`src/rtl/serial_tx.sv`:
```
// Parallel-in, serial-out frame transmitter: start bit, LSB-first data, optional
// even parity (macro SERIAL_TX_PARITY_EN), stop bit, each held for DIV clocks.
module serial_tx #(
    parameter int WIDTH = 8,
    parameter int DIV   = 4
) (
    input  logic             c,
    input  logic             rst,
    input  logic [WIDTH-1:0] data,
    input  logic             load,
    output logic             tx,
    output logic             busy,
    output logic             done
);
    localparam int DW = (DIV > 1) ? $clog2(DIV) : 1;
    localparam int CW = ($clog2(WIDTH + 1) > 1) ? $clog2(WIDTH + 1) : 1;
    localparam logic [DW-1:0] DIV_LAST = DW'(DIV - 1);
    localparam logic [CW-1:0] BIT_LAST = CW'(WIDTH - 1);

    typedef enum logic [2:0] {
        S_IDLE   = 3'd0,
        S_START  = 3'd1,
        S_DATA   = 3'd2,
`ifdef SERIAL_TX_PARITY_EN
        S_PARITY = 3'd3,
`endif
        S_STOP   = 3'd4
    } state_t;

    state_t           state_q;
    logic [WIDTH-1:0] shift_q;
    logic [WIDTH-1:0] shift_d;
    logic [CW-1:0]    cnt_q;
    logic [DW-1:0]    div_q;
    logic [DW-1:0]    div_d;
    logic             tx_q;
    logic             busy_q;
    logic             done_q;
    logic             bit_end;
`ifdef SERIAL_TX_PARITY_EN
    logic             par_q;
`endif

    assign bit_end = (div_q == DIV_LAST);
    assign div_d   = bit_end ? '0 : div_q + 1'b1;
    assign shift_d = shift_q >> 1;

    always_ff @(posedge c or negedge rst) begin
        if (!rst) begin
            state_q <= S_IDLE;
            shift_q <= '0;
            cnt_q   <= '0;
            div_q   <= '0;
            tx_q    <= 1'b1;
            busy_q  <= 1'b0;
            done_q  <= 1'b0;
`ifdef SERIAL_TX_PARITY_EN
            par_q   <= 1'b0;
`endif
        end else begin
            done_q <= 1'b0;
            if (state_q != S_IDLE) div_q <= div_d;
            case (state_q)
                S_IDLE: begin
                    if (load) begin
                        shift_q <= data;
                        cnt_q   <= '0;
                        div_q   <= '0;
                        tx_q    <= 1'b0;
                        busy_q  <= 1'b1;
                        state_q <= S_START;
`ifdef SERIAL_TX_PARITY_EN
                        par_q   <= ^data;
`endif
                    end
                end
                S_START: begin
                    if (bit_end) begin
                        tx_q    <= shift_q[0];
                        state_q <= S_DATA;
                    end
                end
                S_DATA: begin
                    if (bit_end) begin
                        shift_q <= shift_d;
                        cnt_q   <= cnt_q + 1'b1;
                        // cnt_q counts bits already completed, so BIT_LAST marks the final data bit
                        if (cnt_q == BIT_LAST) begin
`ifdef SERIAL_TX_PARITY_EN
                            tx_q    <= par_q;
                            state_q <= S_PARITY;
`else
                            tx_q    <= 1'b1;
                            state_q <= S_STOP;
`endif
                        end else begin
                            tx_q <= shift_d[0];
                        end
                    end
                end
`ifdef SERIAL_TX_PARITY_EN
                S_PARITY: begin
                    if (bit_end) begin
                        tx_q    <= 1'b1;
                        state_q <= S_STOP;
                    end
                end
`endif
                S_STOP: begin
                    if (bit_end) begin
                        busy_q  <= 1'b0;
                        done_q  <= 1'b1;
                        state_q <= S_IDLE;
                    end
                end
                default: begin
                    tx_q    <= 1'b1;
                    busy_q  <= 1'b0;
                    state_q <= S_IDLE;
                end
            endcase
        end
    end

    assign tx   = tx_q;
    assign busy = busy_q;
    assign done = done_q;
endmodule

```
`config.mk`:
```
export PLATFORM = ihp-sg13g2
export DESIGN_NAME = serial_tx
export DESIGN_NICKNAME = d
export VERILOG_FILES = /design/src/rtl/serial_tx.sv
export SDC_FILE = /design/constraint.sdc
export NUM_CORES = 1
export LEC_CHECK = 0
export ABC_AREA = 1
export BUFFER_PORTS_ARGS = -buffer_cell sg13g2_buf_2
export CAP_MARGIN = 20
export CORE_AREA = 24 24 87 90
export DETAILED_ROUTE_END_ITERATION = 12
export DIE_AREA = 0 0 111 114
export PLACE_DENSITY = 0.71
export RECOVER_POWER = 100
export SYNTH_ARGS = -nofsm -noshare
export SYNTH_HDL_FRONTEND = slang
export SYNTH_SLANG_ARGS = --single-unit
```
`constraint.sdc`:
```
create_clock -name c -period 1 [get_ports c]
set_input_delay 0.2 -clock c [delete_from_list [all_inputs] [get_ports c]]
set_output_delay 0.2 -clock c [all_outputs]
set_load 0.02 [all_outputs]
```
# Yosys cells after proc, flatten, opt, wreduce, memory -nomap -nowiden
# Index checks and enable logic that the tools add are counted.
[totals]
reg_bits = 20
in_bits = 11
output_inout_bits = 3
elab_cells = 55
[op_classes]
addsub = 2
eq_ne = 10
n_mux = 26
n_bitwise = 2
n_reduce_logical = 8
[ops]
columns = ["op", "count"]
rows = [
  ["2-to-1 mux 8 bit", 2],
  ["one-hot mux 8 bit (2 select lines)", 1],
  ["2-to-1 mux 3 bit", 5],
  ["one-hot mux 3 bit (4 select lines)", 1],
  ["!= test 2 bit, second input constant", 5],
  ["2-to-1 mux 1 bit", 8],
  ["2-to-1 mux 2 bit", 4],
  ["2-to-1 mux 4 bit", 2],
  ["one-hot mux 4 bit (2 select lines)", 1],
  ["AND reduction 3 bit", 2],
  ["AND reduction 5 bit", 1],
  ["adder 4 x 1 -> 4 bit, second input constant", 1],
  ["== test 4 x 3 -> 1 bit, second input constant", 1],
  ["one-hot mux 1 bit (4 select lines)", 1],
  ["AND reduction 4 bit", 1],
  ["== test 3 x 1 -> 1 bit, second input constant", 1],
  ["== test 3 x 2 -> 1 bit, second input constant", 1],
  ["== test 3 bit, second input constant", 1],
  ["zero test 3 bit", 1],
  ["one-hot mux 1 bit (3 select lines)", 1],
  ["nonzero test 3 bit", 1],
  ["adder 2 x 1 -> 2 bit, second input constant", 1],
  ["== test 2 bit, second input constant", 1],
  ["inverter 1 bit", 2],
  ["2 further kinds", 2],
]

# Depth between registers and ports, before layout
# Gate-level depths: netlist (run 1).
[logic_depth]
ltp_word = 5
mapped_depth = 7
ltp_nobuf = 7

# Worst setup path after synthesis (run 1)
# Ideal clock, no wire load.
[synth_path]
path_type = "reg-to-reg"
from = "register state_q[1]"
to = "register state_q[1]"
setup_time_ps = 118
arrival_time_ps = 793
required_time_ps = 882
path_slack_ps = 88
stages_incl_launch_ff = 8
n_path_buf = 0
synth_period_minus_slack_ps = 912
cell_sequence = "dfrbpq_1 > inv_1 > nor3_1 > nor2b_1 > nor2b_1 > nand2_1 > nand2_1 > nand2_1"
[synth_between]
elab_chain_cells = 3
word_cells_on_any_way = 11
cone_classes = "eq/ne (8); mux (1); reduce/logical (2)"
[synth_rtl]
columns = ["element", "line", "text"]
rows = [
  ["from (decl)", "30", "state_t state_q;"],
  ["from (signal assigned)", "50", "state_q <= S_IDLE;"],
  ["from (signal assigned)", "71", "state_q <= S_START;"],
  ["from (signal assigned)", "80", "state_q <= S_DATA;"],
  ["== test 3 x 2 -> 1 bit (tied with other cells)", "63", "case (state_q)"],
  ["!= test 2 bit (no source line)", "--", ""],
  ["AND reduction 5 bit (no source line)", "--", ""],
]
# Several ways; a longest one is shown, not always the timed one.
# A chain may end at the register's enable or synchronous reset.

# Worst setup path in the final report (run 1)
[layout_path]
from = "register state_q[2]"
to = "register state_q[0]"
# The elaborated chain is that of the path after synthesis.

==> flow_summary_export.csv, run 1 <==
group,metric,value,unit
status,status,"complete, no violations",
pwr,vdd_ir_drop_max,0.01074,V
grt,use_metal3,0.06820,
timing,slew_headroom,0.9080,
clock_network,htree_num_levels,2,
timing,max_slew.worst_pin.slew,0.2306,ns
yosys,yosysSeqAreaShare,0.5104,
die,core.rowCount,16,
yosys,synth.distinct_cells,15,
yosys,avgSynthCellArea,13.42,um2
clock_network,cts_tree,"built",
die,start_util,0.5048,
timing,finClkSkew,0.004250,ns
pwr,clock_power_share,0.083,
placement,gp_congestion,0.4904,
grt,grt_max_degree,9,
timing,period_share,0.9762,
grt,grt.total_usage,0.03944,
clock_network,cts_root_buf,"buf_2",
pwr,leakage,102.9,nW
timing,setup_viol,0,
die,tap_cells,0,
min_path,holdCritPathClass,"in2reg",
pwr,sw_frac_of_total,0.3150,
timing,drv_fanout,0,
worst_setup_path,worstPathMaxFanout,3,
clock_network,clkSlewWorstSetupHoldPaths,0.06,ns
die,core-area,3803,um2
worst_setup_path,end_kind,"flop",
placement,postPlaceCellArea,2174,um2
routing,via_per_inst,5.366,
placement,dp_cells,170,
die,die_height,114,um
yosys,syn-cell-area,1920,um2
worst_setup_path,critPathArrivalTime,1.06,ns
worst_setup_path,crit_type,"reg2reg",
grt,grt_util_metal2,0.09256,
grt,top_usage_layer,"Metal2",
timing,timing.fmax,1024,MHz
final_layout,area_delta_synth_final,19.47,%
routing,routed_wl,3367,um
worst_setup_path,startpoint_type,"flop",
routing,vias,982,
die,io_pins,14,
grt,grt_pass1_vias,979,
yosys,yosys_warnings,1,
routing,drt_first_pass_iters,4,
grt,grt_pass1_wl,5320,um
routing,drt_iter0_markers,34,
grt,overflow,0,
clock_network,numCtsBuffers,5,
pwr,power_density,1407,nW/um2
final_layout,layout.nets,196,
clock_network,cts_max_path_buffers,2,
yosys,ys_seq_elements,20,
timing,min_period,0.9762,ns
final_layout,diodes,0,
grt,gr-usage-metal4,0,
final_layout,final_cell_area,2293,um2
routing,route.detailed.drc,0,
routing,routedWlPerCell,18.40,um
clock_network,insertion_delay,0.20,ns
placement,place_hpwl,2563,um
die,die_w,111,um
pwr,pwr-share-seq,0.515,
routing,ant_nets,0,
timing,holdWs,0.1772,ns
clock_network,clkSinkCount,20,
final_layout,drive_above_1_share,0.1585,
clock_network,holdBufCountCts,0,
min_path,holdPathStages,3,
pwr,p_comb_frac,0.401,
pwr,internal_power,2.210,mW
timing,finalMaxSlewViolations,0,
final_layout,finalNonFillerCells,183,
die,dieArea,12650,um2
grt,antenna_found_initial,0,
yosys,synth_cells,143,
yosys,syn_nets,154,
worst_setup_path,critPathRequiredTime,1.09,ns
worst_setup_path,rr_worst_depth,8,
placement,io_buffers,13,
timing,hold_viol,0,
pwr,total_power,3.227,mW
job,max_cap_viol_count,0,
pwr,switchingPower,1.017,mW
==> worst paths after layout <==
path / slack, ns / startpoint / end
max reg2reg: 0.02 / state_q[2]$_DFFE_PN0P_ / state_q[0]$_DFFE_PN0P_
min reg2reg: 0.30 / shift_q[6]$_DFFE_PN0P_ / shift_q[6]$_DFFE_PN0P_
min in group asynchronous: 0.27 / rst / cnt_q[1]$_DFFE_PN0P_
max in group asynchronous: 0.43 / rst / div_q[0]$_DFF_PN0_
max: 0.02 / state_q[2]$_DFFE_PN0P_ / state_q[0]$_DFFE_PN0P_
min: 0.18 / data[7] / shift_q[7]$_DFFE_PN0P_
==> layout make-up <==
class,instances,area [um2]
fillers,216,1510
multi-input cells,100,818.3
clock buffers,5,45.36
flip-flops and latches,20,983.4
repair buffers,37,330.2
inverters,21,116.1
==> metal layers <==
metal / vias up / wire [um]
Metal4: 0 / 33
Metal5: - / 0
Metal2: 433 / 1757
Metal3: 12 / 1576
Metal1: 537 / -
==> metrics by stage <==
| stage | setup WS (ns) | TNS (ns) | util |
|---|---|---|---|
| global route | -0.02908 | -0.07906 | 0.6031 |
| finish | 0.02377 | 0 | 0.6031 |
| CTS | 0.02614 | 0 | 0.5911 |
| detailed placement | 0.007916 | 0 | 0.5716 |
| global placement | 0.06392 | 0 | 0.5716 |
| floorplan | 0.08829 | 0 | - |
==> power by group through the flow <==
| stage | sequential, mW | clock (mW) | combinational (mW) |
|---|---|---|---|
| detailed placement | 1.68 | 0 | 1.20 |
| CTS | 1.66 | 0.271 | 1.24 |
| finish | 1.66 | 0.269 | 1.30 |
| global route | 1.69 | 0.312 | 1.45 |
| global placement | 1.67 | 0 | 1.17 |
| floorplan | 1.67 | 0 | 0.759 |
==> worst max-delay path, cell delays in order, from the launching register on <==
cell	delay (ns)
dfrbpq_2	0.22
buf_1	0.08
inv_1	0.04
nor3_1	0.13
nand2_1	0.13
nor2b_1	0.12
nand2_1	0.06
nand2_1	0.05
nand2_1	0.04
==> state kept, by name, summed over array words and instances, names as in the netlist <==
signal,count
tx,1
div_q,2
done,1
busy,1
state_q,3
shift_q,8
cnt_q,4
==> cell usage after synthesis (all sizes together) <==
cell | n | area, um2
dfrbpq | 20 | 979.8
buf | 2 | 23.59
a21oi | 3 | 27.22
inv | 21 | 116.1
nor2 | 9 | 68.95
o21ai | 14 | 127.0
nand3 | 6 | 54.43
nand2 | 56 | 413.7
nand2b | 1 | 9.072
nor3 | 6 | 54.43
nor2b | 5 | 45.36
==> cells in the final DEF (no fill, tap or decap), drive strengths merged <==
| cell | count |
|---|---|
| dfrbpq | 20 |
| nor2 | 9 |
| nand3 | 6 |
| a21oi | 3 |
| o21ai | 14 |
| nand2b | 1 |
| nor3 | 6 |
| nor2b | 5 |
| nand2 | 56 |
| buf | 42 |
| inv | 21 |
==> kinds of logic (layout without fill, tap and decap cells) <==
kind of cell / after synthesis / after routing / share of synthesized area
compound gates: 17 / 17 / 0.08034
flops: 20 / 20 / 0.5104
buf+inv: 23 / 63 / 0.07278
simple gates: 83 / 83 / 0.3365
==> repair_timing <==
| item | CTS | global route |
|---|---|---|
| cloned | 0 | 0 |
| gates resized for setup | 0 | 8 |
| setup endpoints to repair | 5 | 16 |
| setup buffers | 4 | 4 |
| pin swaps | 2 | 3 |
No activity file was read; power rests on OpenSTA's default activity.
==> run 2: changes to the inputs <==
==> constraint.sdc (replaced) <==
create_clock -name c -period 1 [get_ports c]
set_input_delay 0.05 -clock c [delete_from_list [all_inputs] [get_ports c]]
set_output_delay 0.05 -clock c [all_outputs]
set_load 0.02 [all_outputs]
==> run 2 against run 1 <==
The flow now finishes with violations (negative setup slack); final cell count down 0.55%; final area rose by 2.8%; clock skew down 0.0012 ns; critical path type unchanged.
==> flow_summary_export.csv, run 2 (synthesized netlist as in run 1, its figures left out) <==
group,metric,value,unit
status,status,"finished, violations left",
status,failed_checks,"negative setup slack",
final_layout,layout_common_cells,"nand2_1 (41), inv_1 (20), buf_1 (19), buf_2 (18), dfrbpq_1 (17)",
pwr,internal_power,2.287,mW
die,die_w,111,um
final_layout,largest_reg_flops,8,
timing,holdWs,0.04447,ns
timing,setup_viol,10,
worst_setup_path,crit_type,"reg2reg",
final_layout,drive_above_1_share,0.2582,
routing,drt_first_pass_iters,4,
routing,ant_nets,0,
die,core-area,3803,um2
final_layout,layout.nets,195,
pwr,pwr-share-seq,0.493,
worst_setup_path,startpoint_type,"flop",
worst_setup_path,cp_slowest_cell,"dfrbpq_2",
routing,wl_metal3,1552,um
die,tap_cells,0,
timing,timing.fmax,987.3,MHz
worst_setup_path,max_stage_delay,0.22,ns
final_layout,final_cell_area,2359,um2
clock_network,cts_max_path_buffers,2,
die,die_height,114,um
timing,finalMaxSlewViolations,0,
placement,dp_slack,0.06411,ns
placement,io_buffers,13,
worst_setup_path,critPathArrivalTime,1.09,ns
final_layout,layout_commonest_cell,"nand2_1",
timing,finClkSkew,0.003055,ns
clock_network,cts_tree,"built",
pwr,clock_power_share,0.077,
routing,routed_wl,3614,um
timing,hold_viol,0,
placement,gp_congestion,0.4895,
timing,final.setup.worst_slack,-0.01284,ns
grt,grt_pass1_vias,1002,
min_path,holdCritPathClass,"in2reg",
clock_network,clkSlewWorstSetupHoldPaths,0.06,ns
grt,grt.total_usage,0.04100,
routing,metal2_length,1940,um
routing,route.detailed.drc,0,
pwr,sw_frac_of_total,0.3305,
clock_network,cts_root_buf,"buf_2",
pwr,switchingPower,1.129,mW
grt,grt_max_degree,9,
job,max_cap_viol_count,0,
timing,slew_headroom,0.9042,
pwr,power_density,1448,nW/um2
grt,grt_pass1_wl,5630,um
routing,via_per_inst,5.522,
final_layout,top_register,"shift_q",
worst_setup_path,end_kind,"flop",
grt,overflow,0,
clock_network,numCtsBuffers,5,
worst_setup_path,critPathRequiredTime,1.08,ns
die,start_util,0.5048,
routing,vias,1005,
die,io_pins,14,
die,core.rowCount,16,
final_layout,diodes,0,
timing,period_share,1.013,
worst_setup_path,worstPathMaxFanout,5,
pwr,leakage,97.85,nW
routing,drt_iter0_markers,58,
placement,place_hpwl,2590,um
timing,rsz0062_at_grt,"true",
grt,antenna_found_initial,0,
worst_setup_path,path_buf_inv,2,
clock_network,insertion_delay,0.19,ns
clock_network,htree_num_levels,2,
timing,min_period,1.013,ns
clock_network,clkSinkCount,20,
pwr,p_comb_frac,0.430,
worst_setup_path,crit_chain,"nor2_2 > nand3_1 > o21ai_1 > nor2_2 > inv_4 > buf_1 > nand2_2 > nand2_2",
worst_setup_path,crit_family,"simple AND/OR/NAND/NOR gates",
final_layout,reg_top3,"shift_q: 8 flops, cnt_q: 4 flops, state_q: 3 flops",
routing,dr_wl_metal4,105,um
timing,drv_fanout,0,
pwr,vdd_ir_drop_max,0.01138,V
timing,max_slew.worst_pin.slew,0.2402,ns
final_layout,area_delta_synth_final,22.87,%
routing,routedWlPerCell,19.86,um
placement,postPlaceCellArea,2154,um2
timing,setup_tns,-0.06559,ns
die,dieArea,12650,um2
run 2: what timing repair did:
action,CTS,global route
setup buffers,0,6
endpoints found under the setup margin,0,16
hold buffers,0,0
gates resized for setup,0,29
endpoints found under the hold margin,0,0
run 2: final timing paths:
check	start	endpoint	slack [ns]	cells after the start
setup / recovery	state_q[2]$_DFFE_PN0P_	shift_q[0]$_DFFE_PN0P_	-0.01	8
hold / removal	data[7]	shift_q[7]$_DFFE_PN0P_	0.04	3
setup reg to reg	state_q[2]$_DFFE_PN0P_	shift_q[0]$_DFFE_PN0P_	-0.01	8
hold reg to reg	shift_q[1]$_DFFE_PN0P_	shift_q[1]$_DFFE_PN0P_	0.29	2
max in group asynchronous	rst	state_q[0]$_DFFE_PN0P_	0.57	2
min in group asynchronous	rst	cnt_q[0]$_DFFE_PN0P_	0.12	1
run 2: layout make-up:
type,instances,area [um2]
Clock buffer,5,45.36
Fill cell,227,1444
Inverter,21,119.8
Multi-Input combinational cell,100,876.4
Sequential cell,20,985.2
Timing Repair Buffer,36,332.0
run 2: worst min-delay path: cells and delay by family:
kind,cells,cell delay [ns]
buffers and inverters,1,0.06
AND/OR/NAND/NOR,1,0.05
AO/OA/AOI/OAI,1,0.04
run 2: metal layers:
layer	global-route usage	part of all wire
Metal5	0	0.0042
Metal2	0.1034	0.54
Metal3	0.06536	0.43
Metal4	0.0003857	0.029
run 2: power groups by stage:
| stage | clock (mW) | combinational (mW) | sequential [mW] |
|---|---|---|---|
| 6_report | 0.264 | 1.47 | 1.68 |
| 5_1_grt | 0.309 | 1.65 | 1.71 |
| 4_1_cts | 0.273 | 1.13 | 1.66 |
| 3_5_place_dp | 0 | 1.12 | 1.67 |
| 3_3_place_gp | 0 | 1.09 | 1.67 |
| 2_1_floorplan | 0 | 0.759 | 1.67 |
run 2: per-stage QoR:
stage          instances  power (mW)    util
2_1_floorplan        143       2.427       -
3_3_place_gp         171       2.760  0.5663
3_5_place_dp         171       2.797  0.5663
4_1_cts              176       3.060  0.5782
5_1_grt              182       3.672  0.6202
6_report             182       3.416  0.6202
==> run 3: changes to the inputs <==
- HOLD_SLACK_MARGIN: unset -> 0.12
- RECOVER_POWER: 100 -> unset
==> run 3 against run 2 <==
The run still ends with negative setup slack unresolved; sequential share of layout area decreased by 2.2 points; fmax decreased by 0.67%; routed wire length increased by 0.83%; largest power group unchanged; highest routed layer is now Metal4.
==> flow_summary_export.csv, run 3 (synthesized netlist as in run 1, its figures left out) <==
group,metric,value,unit
grt,gr-usage-metal4,0.0003857,
grt,grt_pass1_wl,5695,um
timing,drv_fanout,0,
clock_network,clkSlewWorstSetupHoldPaths,0.06,ns
min_path,holdPathStages,5,
pwr,p_comb_frac,0.437,
pwr,power_density,1390,nW/um2
die,die_height,114,um
routing,ant_nets,0,
final_layout,area_delta_synth_final,29.58,%
timing,final.setup.worst_slack,-0.01963,ns
placement,place_hpwl,2590,um
routing,routedWlPerCell,19.28,um
grt,grt_pass1_vias,1019,
pwr,pwr-share-seq,0.488,
worst_setup_path,worstPathMaxFanout,5,
worst_setup_path,critPathArrivalTime,1.10,ns
final_layout,layout_commonest_cell,"nand2_1",
grt,top_usage_layer,"Metal2",
die,core.rowCount,16,
final_layout,layout.nets,202,
clock_network,cts_root_buf,"buf_2",
timing,slew_headroom,0.9392,
min_path,holdCritPathClass,"in2reg",
worst_setup_path,critPathRequiredTime,1.08,ns
status,failed_checks,"negative setup slack",
worst_setup_path,crit_type,"reg2reg",
grt,overflow,0,
timing,min_period,1.020,ns
worst_setup_path,max_stage_delay,0.22,ns
grt,antenna_found_initial,0,
pwr,total_power,3.456,mW
final_layout,largest_reg_flops,8,
timing,holdWs,0.1340,ns
pwr,vdd_ir_drop_max,0.01148,V
final_layout,reg_top3,"shift_q: 8 flops, cnt_q: 4 flops, state_q: 3 flops",
final_layout,top_register,"shift_q",
pwr,clock_power_share,0.076,
clock_network,numCtsBuffers,5,
final_layout,fillCellCount,212,
routing,drt_iter0_markers,71,
routing,routed_wl,3644,um
clock_network,htree_num_levels,2,
timing,finClkSkew,0.003360,ns
worst_setup_path,cp_slowest_cell,"dfrbpq_2",
worst_setup_path,rr_worst_depth,8,
routing,route.detailed.drc,0,
clock_network,cts_max_path_buffers,2,
status,status,"finished, violations left",
clock_network,clkSinkCount,20,
die,die_w,111,um
timing,setup_viol,10,
routing,vias,1017,
die,core-area,3803,um2
worst_setup_path,startpoint_type,"flop",
die,dieArea,12650,um2
grt,use_metal3,0.06564,
pwr,internal_power,2.315,mW
die,io_pins,14,
timing,rsz0062_at_grt,"true",
clock_network,cts_tree,"built",
worst_setup_path,crit_chain,"nor2_2 > nand3_1 > o21ai_1 > nor2_2 > inv_4 > buf_1 > nand2_2 > nand2_2",
die,start_util,0.5048,
pwr,switchingPower,1.141,mW
placement,gp_congestion,0.4895,
pwr,leakage,94.10,nW
routing,via_per_inst,5.381,
final_layout,layout_common_cells,"nand2_1 (40), buf_2 (24), inv_1 (20), dfrbpq_1 (17), nand2_2 (16)",
worst_setup_path,end_kind,"flop",
routing,drt_first_pass_iters,4,
die,tap_cells,0,
final_layout,multi_input_area,880.0,um2
final_layout,drive_above_1_share,0.2857,
placement,postPlaceCellArea,2154,um2
grt,grt.total_usage,0.04125,
final_layout,seqCellArea,985.2,um2
timing,setup_tns,-0.1069,ns
timing,period_share,1.020,
timing,hold_viol,0,
final_layout,diodes,0,
timing,max_slew.worst_pin.slew,0.1525,ns
placement,dp_slack,0.06411,ns
timing,timing.fmax,980.8,MHz
timing,finalMaxSlewViolations,0,
grt,grt_max_degree,9,
clock_network,insertion_delay,0.19,ns
pwr,sw_frac_of_total,0.3302,
grt,grt_util_metal2,0.1041,
final_layout,final_cell_area,2488,um2
job,max_cap_viol_count,0,
placement,io_buffers,13,
run 3: area by class of cell:
| class | instances | share of cell area |
|---|---|---|
| clock buffers | 5 | 0.01823 |
| inverters | 21 | 0.04814 |
| multi-input cells | 100 | 0.3538 |
| flip-flops and latches | 20 | 0.3961 |
| repair buffers | 43 | 0.1838 |
run 3: routing by layer:
metal	up-vias	routed length, um	share of wire
Metal1	552	-	-
Metal2	450	2020	0.55
Metal3	15	1564	0.43
Metal4	0	59	0.016
Metal5	-	0	0
run 3: stage by stage:
stage          utilization  std cells
3_5_place_dp        0.5663        171
2_1_floorplan            -        143
4_1_cts             0.6083        183
5_1_grt             0.6541        189
3_3_place_gp        0.5663        171
6_report            0.6541        189
run 3: power by group through the flow:
stage	clock, mW	combinational, mW	sequential (mW)
2_1_floorplan	0	0.759	1.67
3_5_place_dp	0	1.12	1.67
4_1_cts	0.273	1.15	1.66
3_3_place_gp	0	1.09	1.67
6_report	0.262	1.51	1.69
5_1_grt	0.307	1.69	1.71
run 3: final timing paths:
check | start | endpoint | slack [ns]
max | state_q[2]$_DFFE_PN0P_ | shift_q[0]$_DFFE_PN0P_ | -0.02
min | data[2] | shift_q[2]$_DFFE_PN0P_ | 0.13
max reg2reg | state_q[2]$_DFFE_PN0P_ | shift_q[0]$_DFFE_PN0P_ | -0.02
min reg2reg | shift_q[1]$_DFFE_PN0P_ | shift_q[1]$_DFFE_PN0P_ | 0.29
max in group asynchronous | rst | state_q[0]$_DFFE_PN0P_ | 0.36
min in group asynchronous | rst | cnt_q[0]$_DFFE_PN0P_ | 0.43
run 3: worst max-delay path: cells and delay by family (launching register included):
family,cells,cell delay (ns)
flops,1,0.22
simple gates,5,0.47
compound gates,1,0.10
buf+inv,2,0.13
run 3: what timing repair did:
| item | CTS | global route |
|---|---|---|
| resized for setup | 0 | 30 |
| hold buffers | 7 | 0 |
| hold endpoints to repair | 11 | 0 |
| setup buffers | 0 | 6 |
| endpoints found under the setup margin | 0 | 16 |
